--- src/rtl/four_bit_ripple_adder_pkg.sv ---
// Shared types for the registered ripple-carry adder (package adder_pkg).
// Optional signed-overflow output is enabled with ADDER_OVERFLOW_EN.
package adder_pkg;

   localparam int ADDER_WIDTH = 4;

   typedef logic [ADDER_WIDTH-1:0] nibble_t;

   typedef struct packed {
      nibble_t s;
      logic    cout;
   } add_result_t;

endpackage

--- src/rtl/four_bit_ripple_adder_if.sv ---
// Operand/result bundle between the parent and the adder stage.
// The ovf signal exists only when ADDER_OVERFLOW_EN is defined.
interface four_bit_ripple_adder_if;
   import adder_pkg::*;

   logic    in_valid;
   nibble_t a;
   nibble_t b;
   logic    cin;
   logic    out_valid;
   nibble_t s;
   logic    cout;
`ifdef ADDER_OVERFLOW_EN
   logic    ovf;
`endif

   modport master (
      output in_valid, a, b, cin,
`ifdef ADDER_OVERFLOW_EN
      input  ovf,
`endif
      input  out_valid, s, cout
   );

   modport slave (
      input  in_valid, a, b, cin,
`ifdef ADDER_OVERFLOW_EN
      output ovf,
`endif
      output out_valid, s, cout
   );

endinterface

--- src/rtl/four_bit_ripple_adder_fa.sv ---
// Single-bit full adder; one cell per bit of the ripple chain.
module full_adder_cell (
   input  logic a,
   input  logic b,
   input  logic ci,
   output logic s,
   output logic co
);

   logic halfSum;

   assign halfSum = a ^ b;
   assign s       = halfSum ^ ci;
   assign co      = (a & b) | (ci & halfSum);

endmodule

--- src/rtl/four_bit_ripple_adder.sv ---
// Registered 4-bit ripple-carry adder with one-cycle latency and valid tracking.
// Define ADDER_OVERFLOW_EN to add the registered signed-overflow output.
module four_bit_ripple_adder
   import adder_pkg::*;
#(
   parameter int WIDTH = ADDER_WIDTH
) (
   input  logic                    clk,
   input  logic                    rst_n,
   four_bit_ripple_adder_if.slave  bus
);

   logic [WIDTH:0]   carry;
   logic [WIDTH-1:0] sumComb;

   logic [WIDTH-1:0] sum_q;
   logic [WIDTH-1:0] sum_d;
   logic             cout_q;
   logic             cout_d;
   logic             valid_q;

   assign carry[0] = bus.cin;

   for (genvar i = 0; i < WIDTH; i++) begin : g_bit
      full_adder_cell u_cell (
         .a  (bus.a[i]),
         .b  (bus.b[i]),
         .ci (carry[i]),
         .s  (sumComb[i]),
         .co (carry[i+1])
      );
   end

   // Results load only on valid cycles so idle-cycle operands never reach the outputs.
   always_comb begin
      sum_d  = sum_q;
      cout_d = cout_q;
      if (bus.in_valid) begin
         sum_d  = sumComb;
         cout_d = carry[WIDTH];
      end
   end

   always_ff @(posedge clk or negedge rst_n) begin
      if (!rst_n) begin
         sum_q   <= '0;
         cout_q  <= 1'b0;
         valid_q <= 1'b0;
      end else begin
         sum_q   <= sum_d;
         cout_q  <= cout_d;
         valid_q <= bus.in_valid;
      end
   end

   assign bus.s         = sum_q;
   assign bus.cout      = cout_q;
   assign bus.out_valid = valid_q;

`ifdef ADDER_OVERFLOW_EN
   logic ovf_q;
   logic ovf_d;

   // Signed overflow: carry into the MSB disagrees with carry out of it.
   always_comb begin
      ovf_d = ovf_q;
      if (bus.in_valid) begin
         ovf_d = carry[WIDTH] ^ carry[WIDTH-1];
      end
   end

   always_ff @(posedge clk or negedge rst_n) begin
      if (!rst_n) begin
         ovf_q <= 1'b0;
      end else begin
         ovf_q <= ovf_d;
      end
   end

   assign bus.ovf = ovf_q;
`endif

endmodule

--- src/flat_wrapper.sv ---
// flat-port wrapper written by rule: the top's interface ports become plain ports
module four_bit_ripple_adder_flat import adder_pkg::*;
#(
   parameter int WIDTH = ADDER_WIDTH
)
  (clk, rst_n, bus_in_valid, bus_a, bus_b, bus_cin, bus_out_valid, bus_s, bus_cout);
  four_bit_ripple_adder_if bus_i ();
  input  logic clk;
  input  logic rst_n;
  input wire logic [$bits(bus_i.in_valid)-1:0] bus_in_valid;
  input wire logic [$bits(bus_i.a)-1:0] bus_a;
  input wire logic [$bits(bus_i.b)-1:0] bus_b;
  input wire logic [$bits(bus_i.cin)-1:0] bus_cin;
  output wire logic [$bits(bus_i.out_valid)-1:0] bus_out_valid;
  output wire logic [$bits(bus_i.s)-1:0] bus_s;
  output wire logic [$bits(bus_i.cout)-1:0] bus_cout;
  assign bus_i.in_valid = bus_in_valid;
  assign bus_i.a = bus_a;
  assign bus_i.b = bus_b;
  assign bus_i.cin = bus_cin;
  assign bus_out_valid = bus_i.out_valid;
  assign bus_s = bus_i.s;
  assign bus_cout = bus_i.cout;
  four_bit_ripple_adder #(.WIDTH(WIDTH)) u_core (.clk(clk), .rst_n(rst_n), .bus(bus_i));
endmodule
--- config.mk ---
export PLATFORM = ihp-sg13g2
export DESIGN_NAME = four_bit_ripple_adder_flat
export DESIGN_NICKNAME = d
export VERILOG_FILES = /design/src/rtl/four_bit_ripple_adder_pkg.sv /design/src/rtl/four_bit_ripple_adder_if.sv /design/src/rtl/four_bit_ripple_adder_fa.sv /design/src/rtl/four_bit_ripple_adder.sv /design/src/flat_wrapper.sv
export SDC_FILE = /design/constraint.sdc
export NUM_CORES = 1
export LEC_CHECK = 0
export BUFFER_PORTS_ARGS = -buffer_cell sg13g2_buf_4
export CAP_MARGIN = 20
export CORE_AREA = 18 18 81 84
export CTS_CLUSTER_DIAMETER = 80
export CTS_CLUSTER_SIZE = 6
export DETAILED_ROUTE_END_ITERATION = 10
export DIE_AREA = 0 0 99 102
export PLACE_DENSITY = 0.41
export SLEW_MARGIN = 30
export SYNTH_ARGS = -nofsm -noshare
export SYNTH_HDL_FRONTEND = slang
export SYNTH_HIERARCHICAL = 1
export SYNTH_SLANG_ARGS = --single-unit
--- constraint.sdc ---
create_clock -name clk -period 1.8 [get_ports clk]
set_clock_uncertainty 0.15 [all_clocks]
set_input_delay 0.36 -clock clk [delete_from_list [all_inputs] [get_ports clk]]
set_output_delay 0.36 -clock clk [all_outputs]
set_load 0.02 [all_outputs]
After elaboration in Yosys (flattened, before gate mapping)

Cells that the tools add are included.

Register bits: 6
Input port bits: 12
Logic and storage cells: 23

Bitwise operators: 20

Operator list:

| kind              | count |
|---|---|
| 1-bit AND         | 8 |
| 1-bit bitwise XOR | 8 |
| 1-bit bitwise OR  | 4 |

Longest topological paths before layout

Gate-level depths: netlist of the first run.

Depth after elaboration: 9
Gate-level depth with buffers: 9

Hierarchy

The synthesis of the first run kept the hierarchy.

Modules (own cells, without submodules):

| module                | times used | cells an instance | area an instance (um^2) | sequential area each (um^2) |
|---|---|---|---|---|
| four_bit_ripple_adder | 1          | 11                | 384.7                   | 293.9 |
| full_adder_cell       | 4          | 5                 | 52.6                    | 0.0 |

Worst setup path after synthesis of the first run

Ideal clock, no wire load.

Path kind: input-to-reg
From: input bus_cin
To: register u_core.sum_q[3] (netlist: u_core/bus.s[3])
Arrival time: 1.204 ns
Required time: 1.532 ns
Path slack: 0.328 ns
Stages on the path: 9
Buffers on the path: 0
Cells stage by stage: a21oi_1 -> nor2_1 -> a21oi_1 -> nor2_1 -> a21oi_1 -> nor2_1 -> xnor2_1 -> xnor2_1 -> mux2_1

Word-level cells in the longest chain between the ends: 7

Ends and longest elaborated chain:

| item                   | RTL line                       | source |
|---|---|---|
| start: declaration     | flat_wrapper.sv:13             | `input wire logic [$bits(bus_i.cin)-1:0] bus_cin;` |
| 1-bit AND              | four_bit_ripple_adder_fa.sv:14 | `assign co = (a & b) \| (ci & halfSum);` |
| 1-bit bitwise OR       | four_bit_ripple_adder_fa.sv:14 |  |
| via u_core.carry[1]    | four_bit_ripple_adder.sv:13    | `logic [WIDTH:0] carry;` |
| 1-bit AND              | four_bit_ripple_adder_fa.sv:14 |  |
| 1-bit bitwise OR       | four_bit_ripple_adder_fa.sv:14 |  |
| via u_core.carry[2]    | four_bit_ripple_adder.sv:13    |  |
| 1-bit AND              | four_bit_ripple_adder_fa.sv:14 |  |
| 1-bit bitwise OR       | four_bit_ripple_adder_fa.sv:14 |  |
| via u_core.carry[3]    | four_bit_ripple_adder.sv:13    |  |
| 1-bit bitwise XOR      | four_bit_ripple_adder_fa.sv:13 | `assign s = halfSum ^ ci;` |
| via u_core.sumComb[3]  | four_bit_ripple_adder.sv:14    | `logic [WIDTH-1:0] sumComb;` |
| end signal: assignment | four_bit_ripple_adder.sv:50    | `sum_q <= sum_d;` |
| end: declaration       | four_bit_ripple_adder.sv:16    | `logic [WIDTH-1:0] sum_q;` |

The timed path passes the listed nets, and every way through them passes these cells.
A chain may end at the register's enable or synchronous reset.

Worst setup path in the final report of the first run

Same ends and word-level chain as after synthesis.

==> results by group, run 1 <==
Run status
  • Outcome: finished, final reports clean

Synth
  • Distinct cells, synth: 5
  • Synthesized instance count: 31
  • Synthesis-stage register bit count: 6
  • Post-Synthesis Net Count: between 40 and 50
  • Register area share after synthesis: 49.4%
  • Synth top area cells: dfrbpq_1 (49%), xnor2_1 (20%), mux2_1 (15%), nor2_1 (9.8%), a21oi_1 (6.1%)
  • Post-synth design cell area: 595 sq um
  • Yosys top cell by area: dfrbpq_1
  • Syn Area/Cell: approximately 19 sq um
  • YS warnings: 8
  • Share of the synthesized area in the top cell type: ~49%

Timing
  • Peak Freq: between 0.6 and 0.7 GHz
  • # setup viols final: 0
  • Crit path time final: between 1000 and 1500 ps
  • Rel. slew slack: 94.8%
  • Actual slew at the worst max-slew pin: 129 ps
  • Hold_ws: between 150 and 200 ps
  • RSZ-0062 raised after global routing: false
  • Max Slew Vio Count: 0
  • Max-fanout violation count: 0
  • Final Hold Viols: 0
  • Setup_tns: 0 ps
  • Final Cycle Share: 82.3%

Die
  • Core box area: 4010 sq um
  • Die H: 102 um
  • I/O pin total: 18
  • Initial core utilization: 14.8%
  • Tap Count: 0
  • Row cnt: 17
  • Die Area: 10100 sq um
  • Die W: 99 um

Layout
  • Nets@finish: 65
  • Layout area overhead: 46.0%
  • Fraction of layout cells with a size suffix above 1: between 30% and 40%
  • Ant diodes: 0
  • Fill cell count: 293

GRT
  • Overall Global Routing Usage: 1.75%
  • Largest net degree at the start of global routing: 7
  • First-pass GRT wire length: approximately 1.7 mm
  • Vias in the first global route: roughly 270
  • Number of antenna violations at the first check in global routing: 0
  • Gr ovfl total: 0

Flow run
  • Maxcap violations: 0

Setup path
  • Crit. End Element: register
  • Startpoint types: input pin
  • CP max FO: 3
  • Worst path required time: 1680 ps
  • Slowest-stage cell, CP: nor2_1
  • Worst-path cell chain: buf_4, a21oi_1, nor2_1, a21oi_1, nor2_1, a21oi_1, nor2_1, xnor2_1, xnor2_1, mux2_1
  • Max incr delay on CP: around 120 ps
  • Kind of critical path: in2reg
  • CP Data Arrival Time: 1360 ps

Clocking
  • Hold Buf Count CTS: 0
  • CTS tree: built
  • CTS resizes: 0
  • CTS buffer count: 3
  • Later-pin clock latency in the skew report: 140 ps
  • Max Root-Sink Buffers: 2
  • Setup Fix Bufs, Post-CTS: 0
  • Clock transition at the registers of the reported paths: 40 ps
  • Clock Tree Root: buf_2
  • H-Tree Depth: 1
  • CTS Sinks: 6

Power and ir drop
  • LEAKAGE: 201 nW
  • VDD IR max: ~570 uV
  • Power Density: 430 nW/um^2

Route
  • DRT antenna net count: 0
  • First-pass DRT Iterations: 2
  • Detail-routed via count per cell: 4.69
  • Routed WL: around 1.2 mm
  • Vias post-DR: 239
  • Initial DRC Count: 11
  • Routed len/inst: 22.7 um
  • DRC: 0

Place
  • RePlAce Congestion: 0.473
  • Dpl hpwl: just over 1 mm
  • Number of port buffers: 17

Min path
  • Worst hold path type: reg2reg
## registers in the layout (all words and copies together), names as in the netlist
signal and flops:
u_core/bus.cout 1, u_core/bus.out_valid 1, u_core/bus.s 4
## power breakdown
group           total, W  internal, W  switching, W
Combinational  0.0000956    0.0000567     0.0000389
Clock          0.0000612    0.0000327     0.0000284
Sequential      0.000217     0.000209    0.00000876
Total           0.000374     0.000298     0.0000760
## cell families after synthesis
logic type	after synthesis	synth area share (%)
AND/OR/NAND/NOR	8	9.76
flip-flops	6	49.4
multiplexers	5	15.2
XOR/XNOR	8	19.5
AO/OA/AOI/OAI	4	6.10
## layout by cell type (no fill, tap or decap)
cell	count
nor2_1	8
dfrbpq_1	6
a21oi_1	4
buf_2	3
xnor2_1	8
mux2_1	5
buf_4	17
## critical path: cells and delay by family
kind | cells | cell delay (ps)
xor gates and xnor gates | 2 | 230
and+or+nand+nor | 3 | 360
AOI/OAI and AO/OA | 3 | 250
muxes | 1 | 100
buffers and inverters | 1 | 70
## synth_stat cells
master	number
dfrbpq_1	6
nor2_1	8
mux2_1	5
xnor2_1	8
a21oi_1	4
## layout make-up
type / instances / area [sq um] / area share (%)
Multi-Input combinational cell: 25 / 301 / 34.7
Sequential cell: 6 / 294 / 33.8
Timing Repair Buffer: 17 / 247 / 28.4
Clock buffer: 3 / 27.2 / 3.13
## worst paths after layout
check / startpoint / end / slack, ps / cells after the start
hold / removal: u_core/bus.s[2] / u_core/bus.s[2] / 170 / 1
setup reg to reg: u_core/bus.s[3] / u_core/bus.s[3] / 1240 / 1
min in group asynchronous: rst_n / u_core/bus.out_valid / 270 / 1
max in group asynchronous: rst_n / u_core/bus.s[2] / 1210 / 1
hold reg to reg: u_core/bus.s[2] / u_core/bus.s[2] / 170 / 1
setup / recovery: bus_cin / u_core/bus.s[3] / 320 / 10
## through the flow
stage	instance area (sq um)	power [W]	std cells	utilization [%]	setup slack, ps
6_report	869	0.000374	51	21.7	319
4_1_cts	869	0.000379	51	21.7	311
2_1_floorplan	595	0.000263	31	-	328
3_3_place_gp	842	0.000317	48	21.0	167
3_5_place_dp	842	0.000318	48	21.0	161
5_1_grt	869	0.000390	51	21.7	199
## metal layers
metal | routed length [um] | vias up | GRT usage, % | part of all wire [%]
Metal1 | - | 149 | - | -
Metal2 | 695 | 90 | 4.70 | 60
Metal5 | 0 | - | 0 | 0
Metal3 | 465 | 0 | 2.53 | 40
Metal4 | 0 | 0 | 0 | 0
No activity file was read; power rests on OpenSTA's default activity.
==> run 2: changes to the inputs <==
ABC_AREA = 1   (was not set)
PLACE_DENSITY = 0.48   (was 0.41)
clock period = 1.3 ns   (was 1.8 ns; I/O delays follow)
==> results by group, run 2 <==
Run status
  • Outcome: finished, final reports clean

Timing
  • Crit path time final: 1190 ps
  • Final Hold Viols: 0
  • Max-fanout violation count: 0
  • Rel. slew slack: 95.9%
  • Max Slew Vio Count: 0
  • Peak Freq: between 0.8 and 0.9 GHz
  • Final Cycle Share: 91.7%
  • Hold_ws: 80.7 ps
  • Actual slew at the worst max-slew pin: 103 ps
  • RSZ-0062 raised after global routing: false
  • # setup viols final: 0

Synth
  • Synth top area cells: dfrbpq_1 (36%), nand2_2 (19%), nand2_1 (15%), inv_1 (8.1%), xnor2_1 (7.2%)
  • Most used DFF post-synth: dfrbpq_1
  • Synthesized instance count: between 60 and 70
  • Distinct cells, synth: 9
  • Yosys top cell by area: dfrbpq_1
  • Synthesis-stage register bit count: 6
  • Post-Synthesis Net Count: 78
  • Syn Area/Cell: 12.2 sq um
  • Most common cell in the netlist: nand2_1
  • Register area share after synthesis: about 36%
  • Share of the synthesized area in the top cell type: 36.5%
  • Post-synth design cell area: 806 sq um
  • YS warnings: 8
  • Commonest cells in the netlist: nand2_1 (17), nand2_2 (14), inv_1 (12)

Layout
  • Commonest cells after routing, fill and taps aside: nand2_1 (16), buf_4 (15), nand2_2 (15), buf_1 (11), inv_1 (10)
  • Nets@finish: 111
  • Area of the multi-input gates: 410 sq um
  • Most common cell after layout, fill and taps aside: nand2_1
  • Flip-flop count of the largest register after layout: 4
  • Fill cell count: 286
  • Ant diodes: 0
  • Final std cells w/o fill: 97
  • Layout area overhead: 50.7%
  • Reg area: approximately 290 sq um
  • Fraction of layout cells with a size suffix above 1: 43.3%
  • Post-layout util: a little under a third

Die
  • Initial core utilization: between 20% and 30%
  • I/O pin total: 18
  • Die H: just over 100 um
  • Core box area: between 4000 and 5000 sq um
  • Row cnt: 17
  • Die Area: 10100 sq um
  • Die W: a little under 100 um
  • Tap Count: 0

GRT
  • Overall Global Routing Usage: 2.23%
  • First-pass GRT wire length: between 2 and 2.5 mm
  • Number of antenna violations at the first check in global routing: 0
  • Vias in the first global route: 479
  • Gr ovfl total: 0
  • Largest net degree at the start of global routing: 8

Setup path
  • Worst r2r dst: u_core/bus.s[3]
  • CP max FO: 3
  • Crit. End Element: register
  • Worst path required time: 1190 ps
  • Top cell by count, worst path: o21ai_1
  • Max incr delay on CP: 110 ps
  • Startpoint types: input pin
  • Reg-to-reg setup timing slack: 740 ps
  • CP Data Arrival Time: 1080 ps
  • Worst-path cell chain: buf_8, inv_4, nand2_2, inv_2, o21ai_1, inv_1, o21ai_1, inv_1, o21ai_1, inv_1, o21ai_1, nand2_1, nand2_2
  • Worst Setup SP: bus_b[0]
  • Slowest-stage cell, CP: o21ai_1
  • Kind of critical path: in2reg
  • Reg2reg path depth: 2
  • Critical Path Sink: u_core/bus.cout
  • Reg-to-reg startpoint: u_core/bus.s[3]

Clocking
  • Later-pin clock latency in the skew report: approximately 150 ps
  • CTS Sinks: 6
  • H-Tree Depth: 1
  • CTS tree: built
  • Hold Buf Count CTS: 0
  • Max Root-Sink Buffers: 2
  • Clock Tree Root: buf_2
  • CTS buffer count: 3
  • Clock transition at the registers of the reported paths: 40 ps

Power and ir drop
  • Power Density: roughly 420 nW/um^2
  • LEAKAGE: 182 nW
  • VDD IR max: 1170 uV

Route
  • Routed WL: 1.52 mm
  • Vias post-DR: 432
  • Initial DRC Count: 13
  • Routed len/inst: between 15 and 20 um
  • DRC: 0
  • Detail-routed via count per cell: 4.45
  • DRT antenna net count: 0
  • First-pass DRT Iterations: 2

Min path
  • Worst hold path type: in2reg
  • Hold_sp: bus_in_valid

Place
  • Number of port buffers: 17
  • Placed insts: 91
  • RePlAce Congestion: 0.457
  • Dpl hpwl: around 1.3 mm

Flow run
  • Maxcap violations: 0
[run 2: cell type report]
| cell class | count | area share, % |
|---|---|---|
| multi-input cells | 43 | 33.8 |
| repair buffers | 28 | 30.2 |
| flip-flops and latches | 6 | 24.2 |
| inverters | 17 | 9.57 |
| clock buffers | 3 | 2.24 |
[run 2: worst min path at each step]
stage / to / slack (ps) / cells after the start
2_1_floorplan: u_core/bus.out_valid / 140 / 0
3_3_place_gp: u_core/bus.s[2] / 130 / 2
3_5_place_dp: u_core/bus.s[2] / 130 / 2
4_1_cts: u_core/bus.out_valid / 80 / 1
5_1_grt: u_core/bus.out_valid / 80 / 1
6_report: u_core/bus.out_valid / 80 / 1
[run 2: worst max-delay path, delay by kind of cell]
| family | cells | cell delay [ps] |
|---|---|---|
| AOI/OAI and AO/OA | 4 | 410 |
| buffers and inverters | 6 | 270 |
| and+or+nand+nor | 3 | 130 |
[run 2: per-layer routing]
metal | track usage (%) | wire length, um
Metal2 | 5.83 | 872
Metal5 | 0 | 0
Metal4 | 0 | 4
Metal3 | 3.34 | 639
[run 2: cells by family after synthesis]
family | share of synthesized area, %
buffers and inverters | 13.1
XOR/XNOR | 7.21
AND/OR/NAND/NOR | 38.7
flip-flops | 36.5
AO/OA/AOI/OAI | 4.50
[run 2: timing repair]
item | in CTS | in global routing
endpoints found under the setup margin | 0 | 2
setup buffers | 0 | 3
resized for setup | 0 | 8
[run 2: metrics by stage]
| step | cell area [sq um] | setup WS, ps | power, W | setup TNS, ps |
|---|---|---|---|---|
| 2_1_floorplan | 806 | 13.7 | 0.000348 | 0 |
| 3_3_place_gp | 1110 | -110 | 0.000415 | -211 |
| 3_5_place_dp | 1110 | -118 | 0.000417 | -234 |
| 4_1_cts | 1140 | 39.0 | 0.000506 | 0 |
| 5_1_grt | 1210 | 0.320 | 0.000541 | 0 |
| 6_report | 1210 | 108 | 0.000513 | 0 |
[run 2: power breakdown]
part,switching [W],internal (W)
Sequential,0.00000947,0.000274
Clock,0.0000443,0.0000453
Combinational,0.0000650,0.0000747
==> run 3: changes to the inputs <==
RECOVER_POWER = 25   (was not set)
==> results by group, run 3 (synthesis results as in run 2) <==
Timing
  • Peak Freq: approximately 0.84 GHz
  • Final Hold Viols: 0
  • Crit path time final: 1190 ps
  • Final Cycle Share: 91.7%
  • Actual slew at the worst max-slew pin: between 150 and 200 ps
  • Rel. slew slack: 93.3%
  • # setup viols final: 0
  • RSZ-0062 raised after global routing: false
  • Max Slew Vio Count: 0
  • Hold_ws: between 80 and 90 ps
  • Max-fanout violation count: 0

Die
  • Initial core utilization: roughly 20%
  • Die Area: 10100 sq um
  • I/O pin total: 18
  • Die W: 99 um
  • Die H: 102 um
  • Tap Count: 0
  • Core box area: ~4000 sq um
  • Row cnt: 17

GRT
  • Overall Global Routing Usage: 2.23%
  • Vias in the first global route: 479
  • Gr ovfl total: 0
  • Largest net degree at the start of global routing: 8
  • First-pass GRT wire length: about 2.4 mm
  • Number of antenna violations at the first check in global routing: 0

Clocking
  • Clock transition at the registers of the reported paths: approximately 40 ps
  • Clock Tree Root: buf_2
  • Hold Buf Count CTS: 0
  • H-Tree Depth: 1
  • CTS tree: built
  • Later-pin clock latency in the skew report: about 150 ps
  • CTS Sinks: 6
  • Max Root-Sink Buffers: 2
  • CTS buffer count: 3

Route
  • Routed len/inst: 15.6 um
  • Detail-routed via count per cell: approximately 4.5
  • Initial DRC Count: 13
  • Metal4 WL post-DR: 4 um
  • Metal2 WL: 871 um
  • DR WL Metal3: roughly 640 um
  • Routed WL: 1.52 mm
  • First-pass DRT Iterations: 2
  • DRC: 0
  • DRT antenna net count: 0
  • Vias post-DR: 432

Power and ir drop
  • LEAKAGE: 182 nW
  • Power Density: 424 nW/um^2
  • VDD IR max: 1170 uV

Layout
  • Post-layout util: a little under a third
  • Commonest cells after routing, fill and taps aside: nand2_1 (16), nand2_2 (15), buf_4 (14), buf_1 (12), inv_1 (10)
  • Fraction of layout cells with a size suffix above 1: 42.3%
  • Nets@finish: 111
  • Fill cell count: 287
  • Ant diodes: 0
  • Most common cell after layout, fill and taps aside: nand2_1
  • Flip-flop count of the largest register after layout: 4
  • Layout area overhead: 49.8%

Run status
  • Outcome: finished, final reports clean

Setup path
  • Reg-to-reg setup timing slack: 740 ps
  • Worst path required time: roughly 1200 ps
  • CP Data Arrival Time: 1080 ps
  • Startpoint types: input pin
  • Crit. End Element: register
  • CP max FO: 3
  • Kind of critical path: in2reg

Flow run
  • Maxcap violations: 0

Min path
  • Worst hold path type: in2reg

Place
  • RePlAce Congestion: 0.457
  • Dpl hpwl: ~1.3 mm
  • Number of port buffers: 17
-- run 3: changes by cell type in the layout (fill, tap and decap cells not counted) --
cell   delta
buf_4     -1
buf_1     +1
-- run 3: per-stage QoR --
stage	power (W)	instances	TNS [ps]	setup slack [ps]	cell area (sq um)
6_report	0.000512	97	0	108	1210
5_1_grt	0.000540	97	0	0.320	1210
4_1_cts	0.000506	94	0	39.0	1140
3_5_place_dp	0.000417	91	-234	-118	1110
3_3_place_gp	0.000415	91	-211	-110	1110
2_1_floorplan	0.000348	66	0	13.7	806
-- run 3: critical path, stage by stage --
cell and delay [ps]:
buf_8 50, inv_4 20, nand2_2 30, inv_2 20
o21ai_1 110, inv_1 60, o21ai_1 100, inv_1 60
o21ai_1 110, inv_1 60, o21ai_1 90, nand2_1 70
nand2_2 30
-- run 3: metal layers --
metal	GRT usage (%)	part of all wire, %
Metal5	0	0
Metal4	0	0.26
Metal2	5.83	57
Metal3	3.34	42
-- run 3: what timing repair did --
item,CTS,global route
endpoints found under the setup margin,0,2
resized for setup,0,8
setup buffers,0,3
-- run 3: report_power, final --
part / switching, W / internal [W]
registers: 0.00000947 / 0.000274
clock network: 0.0000443 / 0.0000453
logic: 0.0000650 / 0.0000737
total: 0.000119 / 0.000393
-- run 3: final cells by class --
cell class | instances | area [sq um] | area share (%)
flip-flops and latches | 6 | 294 | 24.4
clock buffers | 3 | 27.2 | 2.26
repair buffers | 28 | 359 | 29.8
inverters | 17 | 116 | 9.62
multi-input cells | 43 | 410 | 34.0
-- run 3: final timing paths --
check                                 from                   end  cells past startpoint
max in group asynchronous            rst_n  u_core/bus.out_valid                      1
max reg2reg                u_core/bus.s[3]       u_core/bus.s[3]                      2
max                               bus_b[0]       u_core/bus.cout                     13
min                           bus_in_valid  u_core/bus.out_valid                      1
min reg2reg                u_core/bus.s[2]       u_core/bus.s[2]                      2
min in group asynchronous            rst_n       u_core/bus.s[1]                      1
